The PDK used here is IHP SG13G2 with a modified .lib file: the timing, capacitance and power values were changed, while the .lef, .gds and wire RC files are unchanged. All results below are for the modified .lib, and differ from what the original PDK gives.

**src/rtl/fpalu_arbiter_pkg.sv**
```systemverilog
// Shared encodings and constants for the fpalu round-robin arbiter.
package fpalu_arbiter_pkg;
  typedef enum logic [1:0] {
    S_IDLE = 2'd0,
    S_WAIT = 2'd1,
    S_RESP = 2'd2
  } state_e;

  localparam int             LAT_DEF = 2;
  localparam int             OVF_W   = 8;
  localparam logic [OVF_W-1:0] OVF_MAX = 8'd255;
endpackage

```
**src/rtl/fpalu_rr_pick.sv**
```systemverilog
// Combinational round-robin picker: first valid requester at or after ptr.
module fpalu_rr_pick #(
  parameter int NREQ = 2,
  parameter int IDW  = 1
) (
  input  logic [NREQ-1:0] req_valid_i,
  input  logic [IDW-1:0]  ptr_i,
  output logic [NREQ-1:0] gnt_o,
  output logic [IDW-1:0]  gnt_idx_o,
  output logic            any_o
);
  logic [IDW-1:0] idx;

  // Walk farthest-first so the candidate closest to ptr overwrites the rest.
  always_comb begin
    gnt_o     = '0;
    gnt_idx_o = '0;
    any_o     = 1'b0;
    idx       = '0;
    for (int k = NREQ - 1; k >= 0; k--) begin
      idx = IDW'((int'(ptr_i) + k) % NREQ);
      if (req_valid_i[idx]) begin
        gnt_o      = '0;
        gnt_o[idx] = 1'b1;
        gnt_idx_o  = idx;
        any_o      = 1'b1;
      end
    end
  end
endmodule

```
**src/rtl/fpalu_arbiter.sv**
```systemverilog
// Shares one fixed-latency fpalu among NREQ requesters, one op in flight,
// result returned over a valid/ready response tagged with the requester id.
module fpalu_arbiter
  import fpalu_arbiter_pkg::*;
#(
  parameter int NREQ = 2,
  parameter int IDW  = 1,
  parameter int LAT  = LAT_DEF
) (
  input  logic              clk,
  input  logic              rst,
  input  logic [NREQ-1:0]   req_valid,
  output logic [NREQ-1:0]   req_ready,
  input  logic [32*NREQ-1:0] req_a,
  input  logic [32*NREQ-1:0] req_b,
  input  logic [NREQ-1:0]   req_op,
  output logic              rsp_valid,
  input  logic              rsp_ready,
  output logic [IDW-1:0]    rsp_id,
  output logic [31:0]       rsp_s,
  output logic              rsp_ovf,
  output logic [31:0]       alu_a,
  output logic [31:0]       alu_b,
  output logic              alu_op,
  input  logic [31:0]       alu_s,
  input  logic              alu_ovf,
  output logic              busy,
  output logic [OVF_W-1:0]  ovf_cnt
);
  localparam int CNTW = $clog2(LAT + 1);

  logic [NREQ-1:0][31:0] req_a_v, req_b_v;
  logic [NREQ-1:0]       gnt;
  logic [IDW-1:0]        gnt_idx;
  logic                  gnt_any;

  state_e                state_q, state_d;
  logic [IDW-1:0]        ptr_q, ptr_d, tag_q, tag_d, rsp_id_q, rsp_id_d;
  logic [CNTW-1:0]       cnt_q, cnt_d;
  logic                  rsp_valid_q, rsp_valid_d, rsp_ovf_q, rsp_ovf_d;
  logic [31:0]           rsp_s_q, rsp_s_d, alu_a_q, alu_a_d, alu_b_q, alu_b_d;
  logic                  alu_op_q, alu_op_d;
  logic [OVF_W-1:0]      ovf_q, ovf_d;

  assign req_a_v = req_a;
  assign req_b_v = req_b;

  fpalu_rr_pick #(.NREQ(NREQ), .IDW(IDW)) u_pick (
    .req_valid_i (req_valid),
    .ptr_i       (ptr_q),
    .gnt_o       (gnt),
    .gnt_idx_o   (gnt_idx),
    .any_o       (gnt_any)
  );

  always_comb begin
    state_d     = state_q;
    ptr_d       = ptr_q;
    tag_d       = tag_q;
    cnt_d       = cnt_q;
    rsp_valid_d = rsp_valid_q;
    rsp_id_d    = rsp_id_q;
    rsp_s_d     = rsp_s_q;
    rsp_ovf_d   = rsp_ovf_q;
    alu_a_d     = alu_a_q;
    alu_b_d     = alu_b_q;
    alu_op_d    = alu_op_q;
    ovf_d       = ovf_q;
    req_ready   = '0;
    case (state_q)
      S_IDLE: begin
        // Grant is combinational, so it must be forced off while reset is held.
        if (rst) req_ready = gnt;
        if (rst && gnt_any) begin
          alu_a_d  = req_a_v[gnt_idx];
          alu_b_d  = req_b_v[gnt_idx];
          alu_op_d = req_op[gnt_idx];
          tag_d    = gnt_idx;
          cnt_d    = CNTW'(LAT);
          ptr_d    = IDW'((int'(gnt_idx) + 1) % NREQ);
          state_d  = S_WAIT;
        end
      end
      S_WAIT: begin
        cnt_d = cnt_q - CNTW'(1);
        if (cnt_q == CNTW'(1)) begin
          rsp_s_d     = alu_s;
          rsp_ovf_d   = alu_ovf;
          rsp_id_d    = tag_q;
          rsp_valid_d = 1'b1;
          state_d     = S_RESP;
          if (alu_ovf && ovf_q != OVF_MAX) ovf_d = ovf_q + 1'b1;
        end
      end
      S_RESP: begin
        if (rsp_ready) begin
          rsp_valid_d = 1'b0;
          state_d     = S_IDLE;
        end
      end
      default: state_d = S_IDLE;
    endcase
  end

  always_ff @(posedge clk or negedge rst) begin
    if (!rst) begin
      state_q     <= S_IDLE;
      ptr_q       <= '0;
      tag_q       <= '0;
      cnt_q       <= '0;
      rsp_valid_q <= 1'b0;
      rsp_id_q    <= '0;
      rsp_s_q     <= '0;
      rsp_ovf_q   <= 1'b0;
      alu_a_q     <= '0;
      alu_b_q     <= '0;
      alu_op_q    <= 1'b0;
      ovf_q       <= '0;
    end else begin
      state_q     <= state_d;
      ptr_q       <= ptr_d;
      tag_q       <= tag_d;
      cnt_q       <= cnt_d;
      rsp_valid_q <= rsp_valid_d;
      rsp_id_q    <= rsp_id_d;
      rsp_s_q     <= rsp_s_d;
      rsp_ovf_q   <= rsp_ovf_d;
      alu_a_q     <= alu_a_d;
      alu_b_q     <= alu_b_d;
      alu_op_q    <= alu_op_d;
      ovf_q       <= ovf_d;
    end
  end

  assign rsp_valid = rsp_valid_q;
  assign rsp_id    = rsp_id_q;
  assign rsp_s     = rsp_s_q;
  assign rsp_ovf   = rsp_ovf_q;
  assign alu_a     = alu_a_q;
  assign alu_b     = alu_b_q;
  assign alu_op    = alu_op_q;
  assign busy      = (state_q != S_IDLE);
  assign ovf_cnt   = ovf_q;
endmodule
```
**config.mk**
```make
export PLATFORM = ihp-sg13g2
export DESIGN_NAME = fpalu_arbiter
export DESIGN_NICKNAME = d
export VERILOG_FILES = /design/src/rtl/fpalu_arbiter_pkg.sv /design/src/rtl/fpalu_rr_pick.sv /design/src/rtl/fpalu_arbiter.sv
export SDC_FILE = /design/constraint.sdc
export NUM_CORES = 1
export LEC_CHECK = 0
export BUFFER_PORTS_ARGS = -buffer_cell sg13g2_buf_4
export CAP_MARGIN = 20
export CELL_PAD_IN_SITES_DETAIL_PLACEMENT = 1
export CELL_PAD_IN_SITES_GLOBAL_PLACEMENT = 1
export CORE_MARGIN = 24
export CORE_UTILIZATION = 30
export DETAILED_ROUTE_END_ITERATION = 10
export LIB_FILES = /design/modified/sg13g2_stdcell_typ_1p20V_25C.lib
export PLACE_DENSITY = 0.75
export SLEW_MARGIN = 5
export SYNTH_ARGS = -nofsm -noshare
export SYNTH_HDL_FRONTEND = slang
export SYNTH_HIERARCHICAL = 1
export SYNTH_SLANG_ARGS = --single-unit
```
**constraint.sdc**
```tcl
create_clock -name clk -period 0.9 [get_ports clk]
set_clock_uncertainty 0.2 [all_clocks]
set_input_delay 0.135 -clock clk [delete_from_list [all_inputs] [get_ports clk]]
set_output_delay 0.135 -clock clk [all_outputs]
set_load 0.05 [all_outputs]
```
**ihp-sg13g2_excerpts/config.mk**
```make
# Some lines of ihp-sg13g2/config.mk
# The design's config.mk overrides what is set with ?=.
export DONT_USE_CELLS += \
sg13g2_lgcp_1 \
sg13g2_sighold \
sg13g2_slgcp_1 \
sg13g2_dfrbp_2
export CORE_MARGIN ?= 17.5
export PLACE_DENSITY ?= 0.65
export MIN_ROUTING_LAYER    ?= Metal2
export MAX_ROUTING_LAYER    ?= Metal5
```
**ihp-sg13g2_excerpts/tech.lef**
```lef
# Some lines of ihp-sg13g2/lef/sg13g2_tech.lef
LAYER Metal2
  TYPE ROUTING ;
  DIRECTION VERTICAL ;
  PITCH 0.48 ;
  WIDTH 0.20 ;
END Metal2
LAYER Metal3
  TYPE ROUTING ;
  DIRECTION HORIZONTAL ;
  PITCH 0.42 ;
  WIDTH 0.20 ;
END Metal3
LAYER Metal4
  TYPE ROUTING ;
  DIRECTION VERTICAL ;
  PITCH 0.48 ;
  WIDTH 0.20 ;
END Metal4
LAYER Metal5
  TYPE ROUTING ;
  DIRECTION HORIZONTAL ;
  PITCH 0.42 ;
  WIDTH 0.20 ;
END Metal5
# Some lines of ihp-sg13g2/lef/sg13g2_stdcell.lef
SITE CoreSite
  CLASS CORE ;
  SIZE 0.48 BY 3.78 ;
END CoreSite
```
**ihp-sg13g2_excerpts/setRC.tcl**
```tcl
# Some lines of ihp-sg13g2/setRC.tcl
# kohm/um and pF/um, for estimates until the routed wires are extracted.
set_layer_rc -layer Metal2 -resistance 2.53519E-03 -capacitance 1.69121E-04
set_layer_rc -layer Metal3 -resistance 1.54329E-03 -capacitance 1.82832E-04
set_layer_rc -layer Metal4 -resistance 6.31424E-04 -capacitance 1.66454E-04
set_layer_rc -layer Metal5 -resistance 6.84051E-04 -capacitance 8.57431E-05
set_wire_rc -signal -resistance 2.07259E-03 -capacitance 1.73072E-04
set_wire_rc -clock -resistance 2.48603E-03 -capacitance 1.44812E-04
```
**ihp-sg13g2_excerpts/modified/cells.lib**
```liberty
/* Modified .lib (not the original IHP SG13G2 values) */
/* Excerpt of the modified library that the flow read. It holds, for a selection of cell families,
   the type with the most instances after synthesis (run 1). It also covers part of the worst setup
   path after layout (run 1). Delay tables are given for some arcs of that path, cut to the rows and
   columns near its slews and loads. The other tables are samples, cut to their first index points.
   Other cells, attributes and tables are omitted. */
/* /design/modified/sg13g2_stdcell_typ_1p20V_25C.lib (modified) */
library (sg13g2_stdcell_typ_1p20V_25C) {
  delay_model : table_lookup;
  capacitive_load_unit (1,pf);
  leakage_power_unit : "1pW";
  time_unit : "1ns";
  voltage_unit : "1V";
  nom_voltage : 1.2;
  power_lut_template (POWER_7x7ds1) {
    variable_1 : input_transition_time;
    variable_2 : total_output_net_capacitance;
  }
  lu_table_template (TIMING_DELAY_7x7ds1) {
    variable_1 : input_net_transition;
    variable_2 : total_output_net_capacitance;
  }
  power_lut_template (passive_POWER_7x1ds1) {
    variable_1 : input_transition_time;
  }
  cell (sg13g2_a21oi_1) {
    area : 9.072;
    cell_leakage_power : 73.2653;
    pin (Y) {
      direction : "output";
      function : "!((A1*A2)+B1)";
      timing () {
        related_pin : "A1";
        timing_sense : negative_unate;
        timing_type : combinational;
        cell_rise (TIMING_DELAY_7x7ds1) {
          index_1 ("0.0186, 0.0966");
          index_2 ("0.001, 0.0234, 0.039");
          values ( \
            "0.0337753, 0.128666, 0.19349", \
            "0.0523064, 0.152037, 0.217166" \
          );
        }
      }
      internal_power () {
        related_pin : "B1";
        rise_power (POWER_7x7ds1) {
          index_1 ("0.0186, 0.0966");
          index_2 ("0.001, 0.0234");
          values ( \
            "0.00178587, 0.00214219", \
            "0.00173854, 0.00194401" \
          );
        }
      }
    }
    pin (A1) {
      direction : "input";
      capacitance : 0.00268239;
    }
    pin (A2) {
      direction : "input";
      capacitance : 0.00271405;
    }
    pin (B1) {
      direction : "input";
      capacitance : 0.00256168;
    }
  }
  cell (sg13g2_and2_2) {
    area : 10.8864;
    pin (X) {
      direction : "output";
      function : "(A*B)";
      timing () {
        related_pin : "A";
        timing_sense : positive_unate;
        timing_type : combinational;
        cell_rise (TIMING_DELAY_7x7ds1) {
          index_1 ("0.0186, 0.0966");
          index_2 ("0.001, 0.0468");
          values ( \
            "0.0615605, 0.11993", \
            "0.0888315, 0.147833" \
          );
        }
      }
    }
    pin (A) {
      direction : "input";
      capacitance : 0.00225939;
    }
    pin (B) {
      direction : "input";
      capacitance : 0.00227237;
    }
  }
  cell (sg13g2_and4_1) {
    area : 14.5152;
    cell_leakage_power : 69.8781;
    pin (X) {
      direction : "output";
      function : "(A*B*C*D)";
    }
    pin (A) {
      direction : "input";
      capacitance : 0.0021091;
    }
    pin (B) {
      direction : "input";
      capacitance : 0.00222125;
    }
    pin (C) {
      direction : "input";
      capacitance : 0.00221716;
    }
    pin (D) {
      direction : "input";
      capacitance : 0.00222424;
    }
  }
  cell (sg13g2_buf_8) {
    area : 23.5872;
    cell_leakage_power : 311.711;
    pin (X) {
      direction : "output";
      function : "A";
      timing () {
        related_pin : "A";
        timing_sense : positive_unate;
        timing_type : combinational;
        cell_rise (TIMING_DELAY_7x7ds1) {
          index_1 ("0.0186, 0.0966, 0.174");
          index_2 ("0.001, 0.1872, 0.312");
          values ( \
            "0.0441376, 0.101682, 0.136337", \
            "0.074006, 0.132479, 0.167016", \
            "0.093438, 0.153462, 0.187925" \
          );
        }
      }
    }
    pin (A) {
      direction : "input";
      capacitance : 0.0077092;
    }
  }
  cell (sg13g2_dfrbpq_1) {
    area : 48.9888;
    cell_leakage_power : 260.363;
    pin (Q) {
      direction : "output";
      function : "IQ";
    }
    pin (CLK) {
      direction : "input";
      capacitance : 0.00213265;
      internal_power () {
        rise_power (passive_POWER_7x1ds1) {
          index_1 ("0.0186, 0.0966, 0.174");
          values ( \
            "0.00718042, 0.00692933, 0.00694648" \
          );
        }
      }
    }
    pin (D) {
      direction : "input";
      capacitance : 0.00109311;
    }
    pin (RESET_B) {
      direction : "input";
      capacitance : 0.00391673;
    }
    ff (IQ,IQN) {
      clear : "RESET_B'";
      clocked_on : "CLK";
      next_state : "D";
    }
  }
  cell (sg13g2_dfrbpq_2) {
    area : 50.8032;
    pin (Q) {
      direction : "output";
      function : "IQ";
      timing () {
        related_pin : "CLK";
        timing_sense : non_unate;
        timing_type : rising_edge;
        cell_rise (TIMING_DELAY_7x7ds1) {
          index_1 ("0.0186, 0.0966");
          index_2 ("0.001, 0.0468");
          values ( \
            "0.105512, 0.150724", \
            "0.129168, 0.174375" \
          );
        }
      }
    }
    pin (CLK) {
      direction : "input";
      capacitance : 0.00213988;
    }
    pin (D) {
      direction : "input";
      capacitance : 0.00109593;
    }
    pin (RESET_B) {
      direction : "input";
      capacitance : 0.00395065;
    }
    ff (IQ,IQN) {
      clear : "RESET_B'";
      clocked_on : "CLK";
      next_state : "D";
    }
  }
  cell (sg13g2_inv_1) {
    area : 5.4432;
    cell_leakage_power : 30.2415;
    pin (Y) {
      direction : "output";
      function : "!(A)";
      timing () {
        related_pin : "A";
        timing_sense : negative_unate;
        timing_type : combinational;
        cell_rise (TIMING_DELAY_7x7ds1) {
          index_1 ("0.0186, 0.0966, 0.174");
          index_2 ("0.001, 0.0234, 0.039");
          values ( \
            "0.0141896, 0.0585789, 0.0884145", \
            "0.027485, 0.0878915, 0.118916", \
            "0.0341269, 0.111111, 0.145754" \
          );
        }
      }
    }
    pin (A) {
      direction : "input";
      capacitance : 0.00321154;
    }
  }
  cell (sg13g2_mux2_1) {
    area : 18.144;
    cell_leakage_power : 152.73;
    pin (X) {
      direction : "output";
      function : "(!S*A0)+(S*A1)";
      timing () {
        related_pin : "A0";
        timing_sense : positive_unate;
        timing_type : combinational;
        cell_rise (TIMING_DELAY_7x7ds1) {
          index_1 ("0.0186, 0.0966, 0.174");
          index_2 ("0.001, 0.0234");
          values ( \
            "0.0567666, 0.107509", \
            "0.0822841, 0.133266", \
            "0.0996486, 0.151272" \
          );
        }
      }
      internal_power () {
        related_pin : "S";
        rise_power (POWER_7x7ds1) {
          index_1 ("0.0186, 0.0966");
          index_2 ("0.001, 0.0234, 0.039");
          values ( \
            "0.00671681, 0.00699845, 0.0070188", \
            "0.00664922, 0.00691658, 0.0069598" \
          );
        }
      }
    }
    pin (A0) {
      direction : "input";
      capacitance : 0.00261372;
    }
    pin (A1) {
      direction : "input";
      capacitance : 0.00271153;
    }
    pin (S) {
      direction : "input";
      capacitance : 0.00474729;
    }
  }
  cell (sg13g2_nand2_1) {
    area : 7.2576;
    cell_leakage_power : 58.4968;
    pin (Y) {
      direction : "output";
      function : "!(A*B)";
    }
    pin (A) {
      direction : "input";
      capacitance : 0.00259734;
    }
    pin (B) {
      direction : "input";
      capacitance : 0.00268031;
    }
  }
  cell (sg13g2_nand2b_1) {
    area : 9.072;
    pin (Y) {
      direction : "output";
      function : "!(!A_N*B)";
      timing () {
        related_pin : "A_N";
        timing_sense : positive_unate;
        timing_type : combinational;
        cell_rise (TIMING_DELAY_7x7ds1) {
          index_1 ("0.0186, 0.0966");
          index_2 ("0.001, 0.0234");
          values ( \
            "0.0349002, 0.0787672", \
            "0.0572455, 0.101495" \
          );
        }
      }
    }
    pin (A_N) {
      direction : "input";
      capacitance : 0.00201796;
    }
    pin (B) {
      direction : "input";
      capacitance : 0.00272283;
    }
  }
  cell (sg13g2_nor2_1) {
    area : 7.2576;
    cell_leakage_power : 45.6079;
    pin (Y) {
      direction : "output";
      function : "!(A+B)";
      timing () {
        related_pin : "A";
        timing_sense : negative_unate;
        timing_type : combinational;
        cell_rise (TIMING_DELAY_7x7ds1) {
          index_1 ("0.0186, 0.0966");
          index_2 ("0.001, 0.0234, 0.039");
          values ( \
            "0.0222324, 0.091646, 0.139229", \
            "0.0347736, 0.108141, 0.155884" \
          );
        }
      }
    }
    pin (A) {
      direction : "input";
      capacitance : 0.00261498;
    }
    pin (B) {
      direction : "input";
      capacitance : 0.00251039;
    }
  }
  cell (sg13g2_o21ai_1) {
    area : 9.072;
    cell_leakage_power : 53.1888;
    pin (Y) {
      direction : "output";
      function : "!((A1+A2)*B1)";
      timing () {
        related_pin : "A1";
        timing_sense : negative_unate;
        timing_type : combinational;
        cell_rise (TIMING_DELAY_7x7ds1) {
          index_1 ("0.0186, 0.0966, 0.174");
          index_2 ("0.001, 0.0234, 0.039");
          values ( \
            "0.0340892, 0.11405, 0.168802", \
            "0.0486276, 0.130576, 0.185473", \
            "0.0580808, 0.14472, 0.199817" \
          );
        }
      }
    }
    pin (A1) {
      direction : "input";
      capacitance : 0.00340527;
    }
    pin (A2) {
      direction : "input";
      capacitance : 0.00337401;
    }
    pin (B1) {
      direction : "input";
      capacitance : 0.00324173;
    }
  }
  cell (sg13g2_or2_1) {
    area : 9.072;
    cell_leakage_power : 75.8307;
    pin (X) {
      direction : "output";
      function : "(A+B)";
      timing () {
        related_pin : "A";
        timing_sense : positive_unate;
        timing_type : combinational;
        cell_rise (TIMING_DELAY_7x7ds1) {
          index_1 ("0.0186, 0.0966");
          index_2 ("0.001, 0.0234, 0.039");
          values ( \
            "0.0400204, 0.0868621, 0.1177", \
            "0.0664066, 0.11362, 0.144495" \
          );
        }
      }
    }
    pin (A) {
      direction : "input";
      capacitance : 0.00212313;
    }
    pin (B) {
      direction : "input";
      capacitance : 0.00197552;
    }
  }
  cell (sg13g2_xor2_1) {
    area : 14.5152;
    cell_leakage_power : 101.649;
    pin (X) {
      direction : "output";
      function : "(A^B)";
      timing () {
        related_pin : "A";
        timing_sense : non_unate;
        timing_type : combinational;
        cell_rise (TIMING_DELAY_7x7ds1) {
          index_1 ("0.0186, 0.0966");
          index_2 ("0.001, 0.0234");
          values ( \
            "0.0369975, 0.12012", \
            "0.0550239, 0.140973" \
          );
        }
      }
    }
    pin (A) {
      direction : "input";
      capacitance : 0.00586018;
    }
    pin (B) {
      direction : "input";
      capacitance : 0.00523832;
    }
  }
}
```
(results with the modified .lib)
Cells and area after synthesis (run 1), for the excerpt's cell types
- cells by type (library cell ; number ; total area (um2)):
    a21oi_1 ; 134 ; 1215.6
    dfrbpq_1 ; 114 ; 5584.7
    nor2_1 ; 68 ; 493.5
    mux2_1 ; 38 ; 689.5
    buf_8 ; 16 ; 377.4
    nand2_1 ; 7 ; 50.8
    inv_1 ; 6 ; 32.7
    nand2b_1 ; 4 ; 36.3
    o21ai_1 ; 4 ; 36.3
    and4_1 ; 3 ; 43.5
    xor2_1 ; 2 ; 29.0
    or2_1 ; 2 ; 18.1
    types not in the excerpt (15) ; 109 ; 1085.0
    total ; 507 ; 9692.5

Slew, load and delay along the final worst setup path (run 1)
Extracted parasitics: loads include the wires, and delays are computed at the effective capacitance, not at the whole load.
- path kind: register -> output
- clock arrival at the launching flip-flop: 0.2635 ns
- arcs (library cell ; arc ; edges ; wire delay to the input (ns) ; input transition (ns) ; load capacitance (pF) ; cell delay (ns) ; arrival at the output (ns)):
    dfrbpq_2 ; CLK to Q ; rise to rise ; 0.0000 ; 0.0169 ; 0.0091 ; 0.1130 ; 0.3764
    nand2b_1 ; A_N to Y ; rise to rise ; 0.0001 ; 0.0209 ; 0.0064 ; 0.0462 ; 0.4228
    and2_2 ; A to X ; rise to rise ; 0.0001 ; 0.0265 ; 0.0145 ; 0.0815 ; 0.5044
    buf_8 ; A to X ; rise to rise ; 0.0002 ; 0.0347 ; 0.0059 ; 0.0518 ; 0.5563
    and3_1 ; A to X ; rise to rise ; 0.0000 ; 0.0138 ; 0.0096 ; 0.0875 ; 0.6439
    buf_8 ; A to X ; rise to rise ; 0.0001 ; 0.0415 ; 0.0563 ; 0.0694 ; 0.7135
- arrival time: 0.7147 ns
- data required time: 0.5650 ns
- setup slack: -0.1497 ns

(results with the modified .lib)
==> reports/metrics.csv, run 1 <==
metric;value;unit
required;0.56;ns
dp.cells;850;
fanout_violations;1;
clock_sinks;114;
antenna_cells;0;
synth_area_leaders;dfrbpq_1, a21oi_1, mux2_1;
antenna_left;0;
fin_crit_sh;117;%
fillCellCount;1840;
syn_to_final_growth;104;%
tns;-2.51;ns
grt_pass1_vias;6763;
final_common_cell;buf_4;
ir_drop;30.3;mV
num_vias;6315;
yosysUniqueCellTypes;27;
startpoint_type;register;
violations;hold timing, fanout limit, setup timing;
numCtsBuffers;49;
grt_use_metal2;29.9;%
fin_util;63.2;%
grt_usage;10.4;%
placementRows;46;
grt_pass1_wl;58600;µm
crit_fanout;2;
yosysWarnings;4;
wire_per_inst;36.7;µm
max_slew_margin;94.3;%
grt_util_metal3;12.6;%
die_area;0.0519;mm²
cts_root_buffer;buf_8;
drtIter0Drc;435;
start_util;31.1;%
grt_overflow;0;
holdWs;-0.0183;ns
drc_errors;0;
antenna_found_initial;0;
dp_slack;-0.151;ns
numPortBuffers;278;
netlist_instances;507;
min-delay-path-class;reg -> reg;
cp-end-kind;primary output;
syn_area_per_cell;19.1;µm²
cts_buffer_depth;3;
max_freq;953;MHz
grt_start_max_net_pins;17;
busiest_layer;Metal2;
p_leak;371;nW
fin_crit;1.05;ns
design_area;0.0197;mm²
gp_congestion;0.589;
synth_top_area_share;57.6;%
io_pins;279;
die_x;228;µm
synth_nets;675;
layout_setup_ws;-0.150;ns
dr.pass1.iters;4;
wl;41400;µm
final_nets;1284;
final_cell_mix;buf_4, dlygate4sd3_1, a21oi_1;
stdcell_count;1128;
slew_viol_final;0;
arrival;0.71;ns
yosysTopAreaCell;dfrbpq_1;
power_per_cell_area;1470;mW/mm²
htreeDepth;5;
grt_setup_unrepaired;true;
placedInstanceArea;0.0145;mm²
ys_ff_latch;114;
tightest_slew;0.142;ns
die_y;228;µm
dpl.hpwl;25600;µm
coreArea;0.0312;mm²
synth_seq_area_share;57.6;%
path_clk_slew;0.02;ns
n_tap_cell;0;
vias_per_cell;5.60;
outcome;finished with violations;
grt_use_metal4;1.20;%
clk_latency;0.26;ns
finalPower;29.0;mW
hold_viol;27;
crit_type;reg -> out;
cap_viol_max_count;0;
drive_above_1_share;37.9;%
tritoncts;built;
finalSetupViolations;49;
netlist_area;0.00969;mm²
## final timing paths
kind | from | end | slack, ns | cells after the start
hold reg to reg | alu_b[9] | alu_b[9] | -0.02 | 2
min in group asynchronous | rst | ptr_q | 0.15 | 4
max in group asynchronous | rst | alu_a[10] | 0.17 | 5
hold / removal | alu_b[9] | alu_b[9] | -0.02 | 2
setup / recovery | ptr_q | req_ready[1] | -0.15 | 5
setup reg to reg | ptr_q | alu_b[25] | -0.12 | 10
## cell type report
| class | count | area [µm²] | share of cell area, % |
|---|---|---|---|
| sequential | 114 | 5590 | 28.3 |
| inverter | 6 | 34.5 | 0.175 |
| timing repair buffer | 597 | 9000 | 45.6 |
| multi-input combinational | 348 | 3480 | 17.6 |
| clock buffer | 63 | 1630 | 8.26 |
## state kept, by name, indices dropped and copies added, names as in the netlist
register and cells:
ptr_q 1, ovf_cnt 8, alu_a 32, rsp_s 32, rsp_ovf 1, cnt_q 2, alu_b 32, tag_q 1
rsp_valid 1, alu_op 1, rsp_id 1, state_q 2
## what timing repair did
item                                   in CTS  in global routing
endpoints found under the hold margin     124                 18
setup buffers                               7                  6
setup endpoints to repair                  13                127
resized for setup                          15                 23
pin swaps                                   2                  5
hold buffers                              185                 18
## cells in the mapped netlist
cell      number
nand2_1        7
a21oi_1      134
and4_1         3
and3_1         3
a21o_1         3
nor2b_2        2
nand2b_1       4
buf_1         15
dfrbpq_1     114
buf_2          5
or2_1          2
buf_8         16
buf_4          1
nor2_1        68
o21ai_1        4
xor2_1         2
buf_16         2
nand3b_1       1
inv_1          6
nand4_1        3
and2_1         2
nor2_2         1
nand2b_2       1
mux2_1        38
nand3_1        2
nor3_1         3
nor2b_1       65
## cell families after synthesis
logic type	after synthesis	share of synthesized area, %
simple gates	167	14.8
buf+inv	45	6.91
xor+xnor	2	0.300
flops	114	57.6
mux	38	7.11
compound gates	141	13.3
## routing by layer
metal	vias to the layer above	part of all wire, %	routed length, µm
Metal1	3052	-	-
Metal2	3098	61	25400
Metal3	159	34	14200
Metal4	6	4.3	1780
Metal5	-	0.012	5
## critical path, cell delays in order (launching register included)
cell	delay (ns)
dfrbpq_2	0.11
nand2b_1	0.05
and2_2	0.08
buf_8	0.05
and3_1	0.09
buf_8	0.07
## report_power, final
group	internal, mW	switching, mW
clock network	6.36	1.94
registers	6.58	0.937
logic	6.35	6.86
total	19.3	9.74
Power figures use the tool's default switching activity.
==> run 2, diff against run 1 <==
TNS_END_PERCENT = 5   (was not set)
(results with the modified .lib)
==> run 2 against run 1 <==
The flow still finishes with violations (hold timing, fanout limit, setup timing). Global-route usage shrank 0.062 points. First-iteration DRC count shrank 5.1%. Clock-buffer cell count is the same. Wire length shrank 0.46%. Final cell count shrank 0.98%. Power shrank 0.93%. Sequential cell count is the same. Die area is the same. Critical path depth is the same. Core utilization shrank 0.50 points. Sequential share of layout area grew 0.21 points. Largest power group unchanged.
==> reports/metrics.csv, run 2 (synthesis results as in run 1) <==
metric;value;unit;change
endpoint;req_ready[1];;unchanged
path_clk_slew;0.02;ns;about the same
tightest_slew;0.155;ns;was 0.142 ns
min_path_cells;2;;unchanged
htreeDepth;5;;unchanged
multiInputGateArea;0.00348;mm²;about the same
grt_usage;10.3;%;was 10.4%
cp-end-kind;primary output;;unchanged
die_x;228;µm;unchanged
violations;hold timing, fanout limit, setup timing;;unchanged
startpoint_type;register;;unchanged
worst_r2r_path_depth;10;;unchanged
dpl.hpwl;25600;µm;unchanged
rr_endpoint;alu_b[25];;unchanged
antenna_left;0;;unchanged
die_area;0.0519;mm²;unchanged
slowest_delay;0.11;ns;about the same
worst_path_max_delay_cell;dfrbpq_2;;unchanged
wl_metal3;14200;µm;about the same
fanout_violations;1;;unchanged
grt_pass1_vias;6708;;was 6763
final_cell_mix;buf_4, dlygate4sd3_1, a21oi_1;;unchanged
clk_latency;0.26;ns;about the same
setup.worst_path.start;ptr_q;;unchanged
gp_congestion;0.589;;unchanged
numPortBuffers;278;;unchanged
grt_overflow;0;;unchanged
dr.pass1.iters;4;;unchanged
slew_viol_final;0;;unchanged
path_common_cell;buf_8;;unchanged
crit_chain;nand2b_1 > and2_2 > buf_8 > and3_1 > buf_8;;unchanged
metal4WireLength;1790;µm;was 1780 µm
layout_setup_ws;-0.138;ns;was -0.150 ns
cts_buffer_depth;3;;unchanged
r2r_start;ptr_q;;unchanged
cap_viol_max_count;0;;unchanged
holdWs;-0.0212;ns;was -0.0183 ns
metal2Wirelength;25200;µm;was 25400 µm
clock_sinks;114;;unchanged
drc_errors;0;;unchanged
fin_crit;1.04;ns;was 1.05 ns
final_common_cell;buf_4;;unchanged
grt_start_max_net_pins;17;;unchanged
placementRows;46;;unchanged
start_util;31.1;%;unchanged
coreArea;0.0312;mm²;unchanged
finalSetupViolations;45;;was 49
drtIter0Drc;413;;was 435
grt_pass1_wl;58200;µm;was 58600 µm
ir_drop;30.3;mV;about the same
required;0.56;ns;about the same
max_slew_margin;93.8;%;was 94.3%
cts_root_buffer;buf_8;;unchanged
drive_above_1_share;37.4;%;was 37.9%
crit_type;reg -> out;;unchanged
fin_crit_sh;115;%;was 117%
tritoncts;built;;unchanged
wire_per_inst;36.9;µm;was 36.7 µm
min-delay-path-class;reg -> reg;;unchanged
n_tap_cell;0;;unchanged
antenna_found_initial;0;;unchanged
vias_per_cell;5.61;;was 5.60
syn_to_final_growth;102;%;was 104%
final_nets;1273;;was 1284
power_per_cell_area;1470;mW/mm²;about the same
max_freq;963;MHz;was 953 MHz
die_y;228;µm;unchanged
fillCellCount;1850;;was 1840
num_vias;6264;;was 6315
p_leak;374;nW;was 371 nW
numCtsBuffers;49;;unchanged
tns;-1.70;ns;was -2.51 ns
finalPower;28.8;mW;was 29.0 mW
hold_viol;28;;was 27
grt_setup_unrepaired;true;;unchanged
io_pins;279;;unchanged
wl;41200;µm;was 41400 µm
rrSetupSlack;-0.11;ns;was -0.12 ns
outcome;finished with violations;;unchanged
crit_fanout;2;;unchanged
arrival;0.70;ns;was 0.71 ns
antenna_cells;0;;unchanged
regArea;0.00559;mm²;about the same
-- run 2: area by class of cell --
cell class	instances	share of cell area, %
sequential	114	28.5
inverter	6	0.167
clock buffer	63	8.33
timing repair buffer	586	45.2
multi-input combinational	348	17.8
-- run 2: power breakdown --
part | switching [mW] | total [mW] | internal [mW]
sequential | 0.958 | 7.53 | 6.58
combinational | 6.76 | 12.9 | 6.17
clock | 1.93 | 8.30 | 6.36
-- run 2: worst min path at each step --
stage,end,slack [ns],start
2_1_floorplan,ptr_q,-0.04,ptr_q
3_3_place_gp,alu_b[6],-0.03,alu_b[6]
3_5_place_dp,alu_a[23],-0.03,alu_a[23]
4_1_cts,alu_b[30],-0.02,alu_b[30]
5_1_grt,alu_a[3],0.0008,alu_a[3]
6_report,alu_b[29],-0.02,alu_b[29]
-- run 2: stage by stage --
stage	std cells	hold slack (ns)	setup slack [ns]	instance area (µm²)	util, %
4_1_cts	1099	-0.0191	-0.161	19200	61.6
3_5_place_dp	850	-0.0273	-0.151	14500	46.6
5_1_grt	1117	0.000807	-0.188	19600	62.7
2_1_floorplan	507	-0.0410	0.0759	9690	-
6_report	1117	-0.0212	-0.138	19600	62.7
3_3_place_gp	849	-0.0297	-0.0188	14500	46.5
-- run 2: metal layers --
| layer | track usage (%) | vias to the layer above | share of wire, % |
|---|---|---|---|
| Metal1 | - | 3024 | - |
| Metal2 | 29.8 | 3082 | 61 |
| Metal3 | 12.5 | 156 | 34 |
| Metal4 | 1.17 | 2 | 4.3 |
| Metal5 | 0 | - | 0.0073 |
-- run 2: timing repair --
action,4_1_cts,5_1_grt
pin swaps,1,5
resized for setup,9,17
gates cloned,0,0
setup buffers,3,0
hold buffers,184,18
hold endpoints to repair,124,18
endpoints found under the setup margin,13,90
-- run 2: critical path: cells and delay by family, from the launching register on --
family	cells	cell delay (ns)
and+or+nand+nor	3	0.21
DFF	1	0.11
buffers and inverters	2	0.12
==> run 3, diff against run 2 <==
HOLD_SLACK_MARGIN = 0.1   (was not set)
(results with the modified .lib)
==> run 3 against run 2 <==
The run ends with fanout limit, setup timing unresolved. Core utilization up 6.8 points. Clock power rose by 2%. Sequential power is essentially flat. Combinational power grew 25%. Clock-buffer cell count is the same. Wire length up 20%. Sequential cell count unchanged. Register-to-register slack got worse by 0.03 ns. Worst setup slack got worse by 0.031 ns. Critical path depth unchanged. Via count grew 14%. Largest power group unchanged.
==> reports/metrics.csv, run 3 (synthesis results as in run 1) <==
metric;value;unit;change
outcome;finished with violations;;unchanged
violations;fanout limit, setup timing;;was hold timing, fanout limit, setup timing
layout_setup_ws;-0.169;ns;was -0.138 ns
ir_drop;23.0;mV;was 30.3 mV
slew_viol_final;0;;unchanged
final_cell_mix;dlygate4sd3_1, buf_4, dfrbpq_1;;was buf_4, dlygate4sd3_1, a21oi_1
arrival;0.73;ns;was 0.70 ns
clock_sinks;114;;unchanged
fin_crit;1.07;ns;was 1.04 ns
power_per_cell_area;1480;mW/mm²;was 1470 mW/mm²
drive_above_1_share;39.7;%;was 37.4%
setup.worst_path.start;ptr_q;;unchanged
grt_setup_unrepaired;true;;unchanged
num_vias;7135;;was 6264
min-delay-path-class;reg -> reg;;unchanged
rr_endpoint;alu_b[20];;was alu_b[25]
syn_to_final_growth;124;%;was 102%
metal2Wirelength;30500;µm;was 25200 µm
dpl.hpwl;25600;µm;unchanged
metal4WireLength;2910;µm;was 1790 µm
tightest_slew;0.173;ns;was 0.155 ns
finalSetupViolations;64;;was 45
path_clk_slew;0.02;ns;about the same
clk_latency;0.27;ns;was 0.26 ns
worst_r2r_path_depth;11;;was 10
fanout_violations;1;;unchanged
antenna_left;0;;unchanged
cts_buffer_depth;3;;unchanged
vias_per_cell;5.84;;was 5.61
die_x;228;µm;unchanged
cp-end-kind;primary output;;unchanged
die_y;228;µm;unchanged
fillCellCount;1779;;was 1850
crit_type;reg -> out;;unchanged
wl_metal3;16200;µm;was 14200 µm
drtIter0Drc;392;;was 413
required;0.56;ns;about the same
placementRows;46;;unchanged
p_leak;334;nW;was 374 nW
r2r_start;ptr_q;;unchanged
cts_root_buffer;buf_8;;unchanged
dr.pass1.iters;4;;unchanged
fin_crit_sh;119;%;was 115%
numPortBuffers;278;;unchanged
numCtsBuffers;49;;unchanged
n_tap_cell;0;;unchanged
grt_pass1_vias;6628;;was 6708
grt_overflow;0;;unchanged
io_pins;279;;unchanged
wire_per_inst;40.7;µm;was 36.9 µm
final_nets;1377;;was 1273
tritoncts;built;;unchanged
die_area;0.0519;mm²;unchanged
max_slew_margin;93.1;%;was 93.8%
max_freq;935;MHz;was 963 MHz
antenna_found_initial;0;;unchanged
endpoint;req_ready[1];;unchanged
rrSetupSlack;-0.14;ns;was -0.11 ns
cap_viol_max_count;0;;unchanged
htreeDepth;5;;unchanged
finalPower;32.0;mW;was 28.8 mW
multiInputGateArea;0.00375;mm²;was 0.00348 mm²
tns;-3.93;ns;was -1.70 ns
grt_start_max_net_pins;17;;unchanged
drc_errors;0;;unchanged
final_common_cell;dlygate4sd3_1;;was buf_4
startpoint_type;register;;unchanged
crit_fanout;2;;unchanged
wl;49700;µm;was 41200 µm
start_util;31.1;%;unchanged
hold_viol;0;;was 28
grt_usage;10.4;%;was 10.3%
gp_congestion;0.589;;unchanged
antenna_cells;0;;unchanged
grt_pass1_wl;58600;µm;was 58200 µm
coreArea;0.0312;mm²;unchanged
regArea;0.00559;mm²;unchanged
[run 3: worst min-delay path by stage]
stage / start / endpoint / slack (ns) / cells past startpoint
2_1_floorplan: ptr_q / ptr_q / -0.04 / 2
6_report: cnt_q[0] / cnt_q[0] / 0.02 / 3
4_1_cts: req_a[19] / alu_a[19] / -0.16 / 4
3_5_place_dp: alu_a[23] / alu_a[23] / -0.03 / 2
5_1_grt: cnt_q[0] / cnt_q[0] / 0.04 / 3
3_3_place_gp: alu_b[6] / alu_b[6] / -0.03 / 2
[run 3: routing by layer]
metal	share of wire (%)	track usage, %
Metal2	61	30.7
Metal3	33	12.3
Metal4	5.9	0.678
Metal5	0.0020	0
[run 3: report_power, final]
part,internal [mW],switching [mW]
clock,6.37,2.08
sequential,6.57,0.928
combinational,8.37,7.71
total,21.3,10.7
[run 3: repair_timing]
action	4_1_cts	5_1_grt
cloned	0	0
resized for setup	9	104
endpoints found under the hold margin	147	104
pin swaps	1	19
hold buffers	184	121
setup endpoints to repair	13	138
setup buffers	3	1
[run 3: cell type report]
type / instances / area share (%)
repair buffers: 690 / 49.3
flip-flops and latches: 114 / 25.8
multi-input cells: 348 / 17.3
clock buffers: 63 / 7.52
inverters: 6 / 0.151
[run 3: metrics by stage]
| stage | utilization [%] | instance area [µm²] | worst slack (ns) | hold WS [ns] | instances |
|---|---|---|---|---|---|
| 3_3_place_gp | 46.5 | 14500 | -0.0188 | -0.0297 | 849 |
| 4_1_cts | 61.6 | 19200 | -0.161 | -0.163 | 1099 |
| 5_1_grt | 69.5 | 21700 | -0.207 | 0.0424 | 1221 |
| 6_report | 69.5 | 21700 | -0.169 | 0.0205 | 1221 |
| 2_1_floorplan | - | 9690 | 0.0759 | -0.0410 | 507 |
| 3_5_place_dp | 46.6 | 14500 | -0.151 | -0.0273 | 850 |
[run 3: worst max-delay path, stage by stage, from the launching register on]
cell	delay, ns
dfrbpq_2	0.12
nand2b_1	0.04
and2_2	0.08
buf_8	0.05
and3_1	0.10
buf_8	0.07
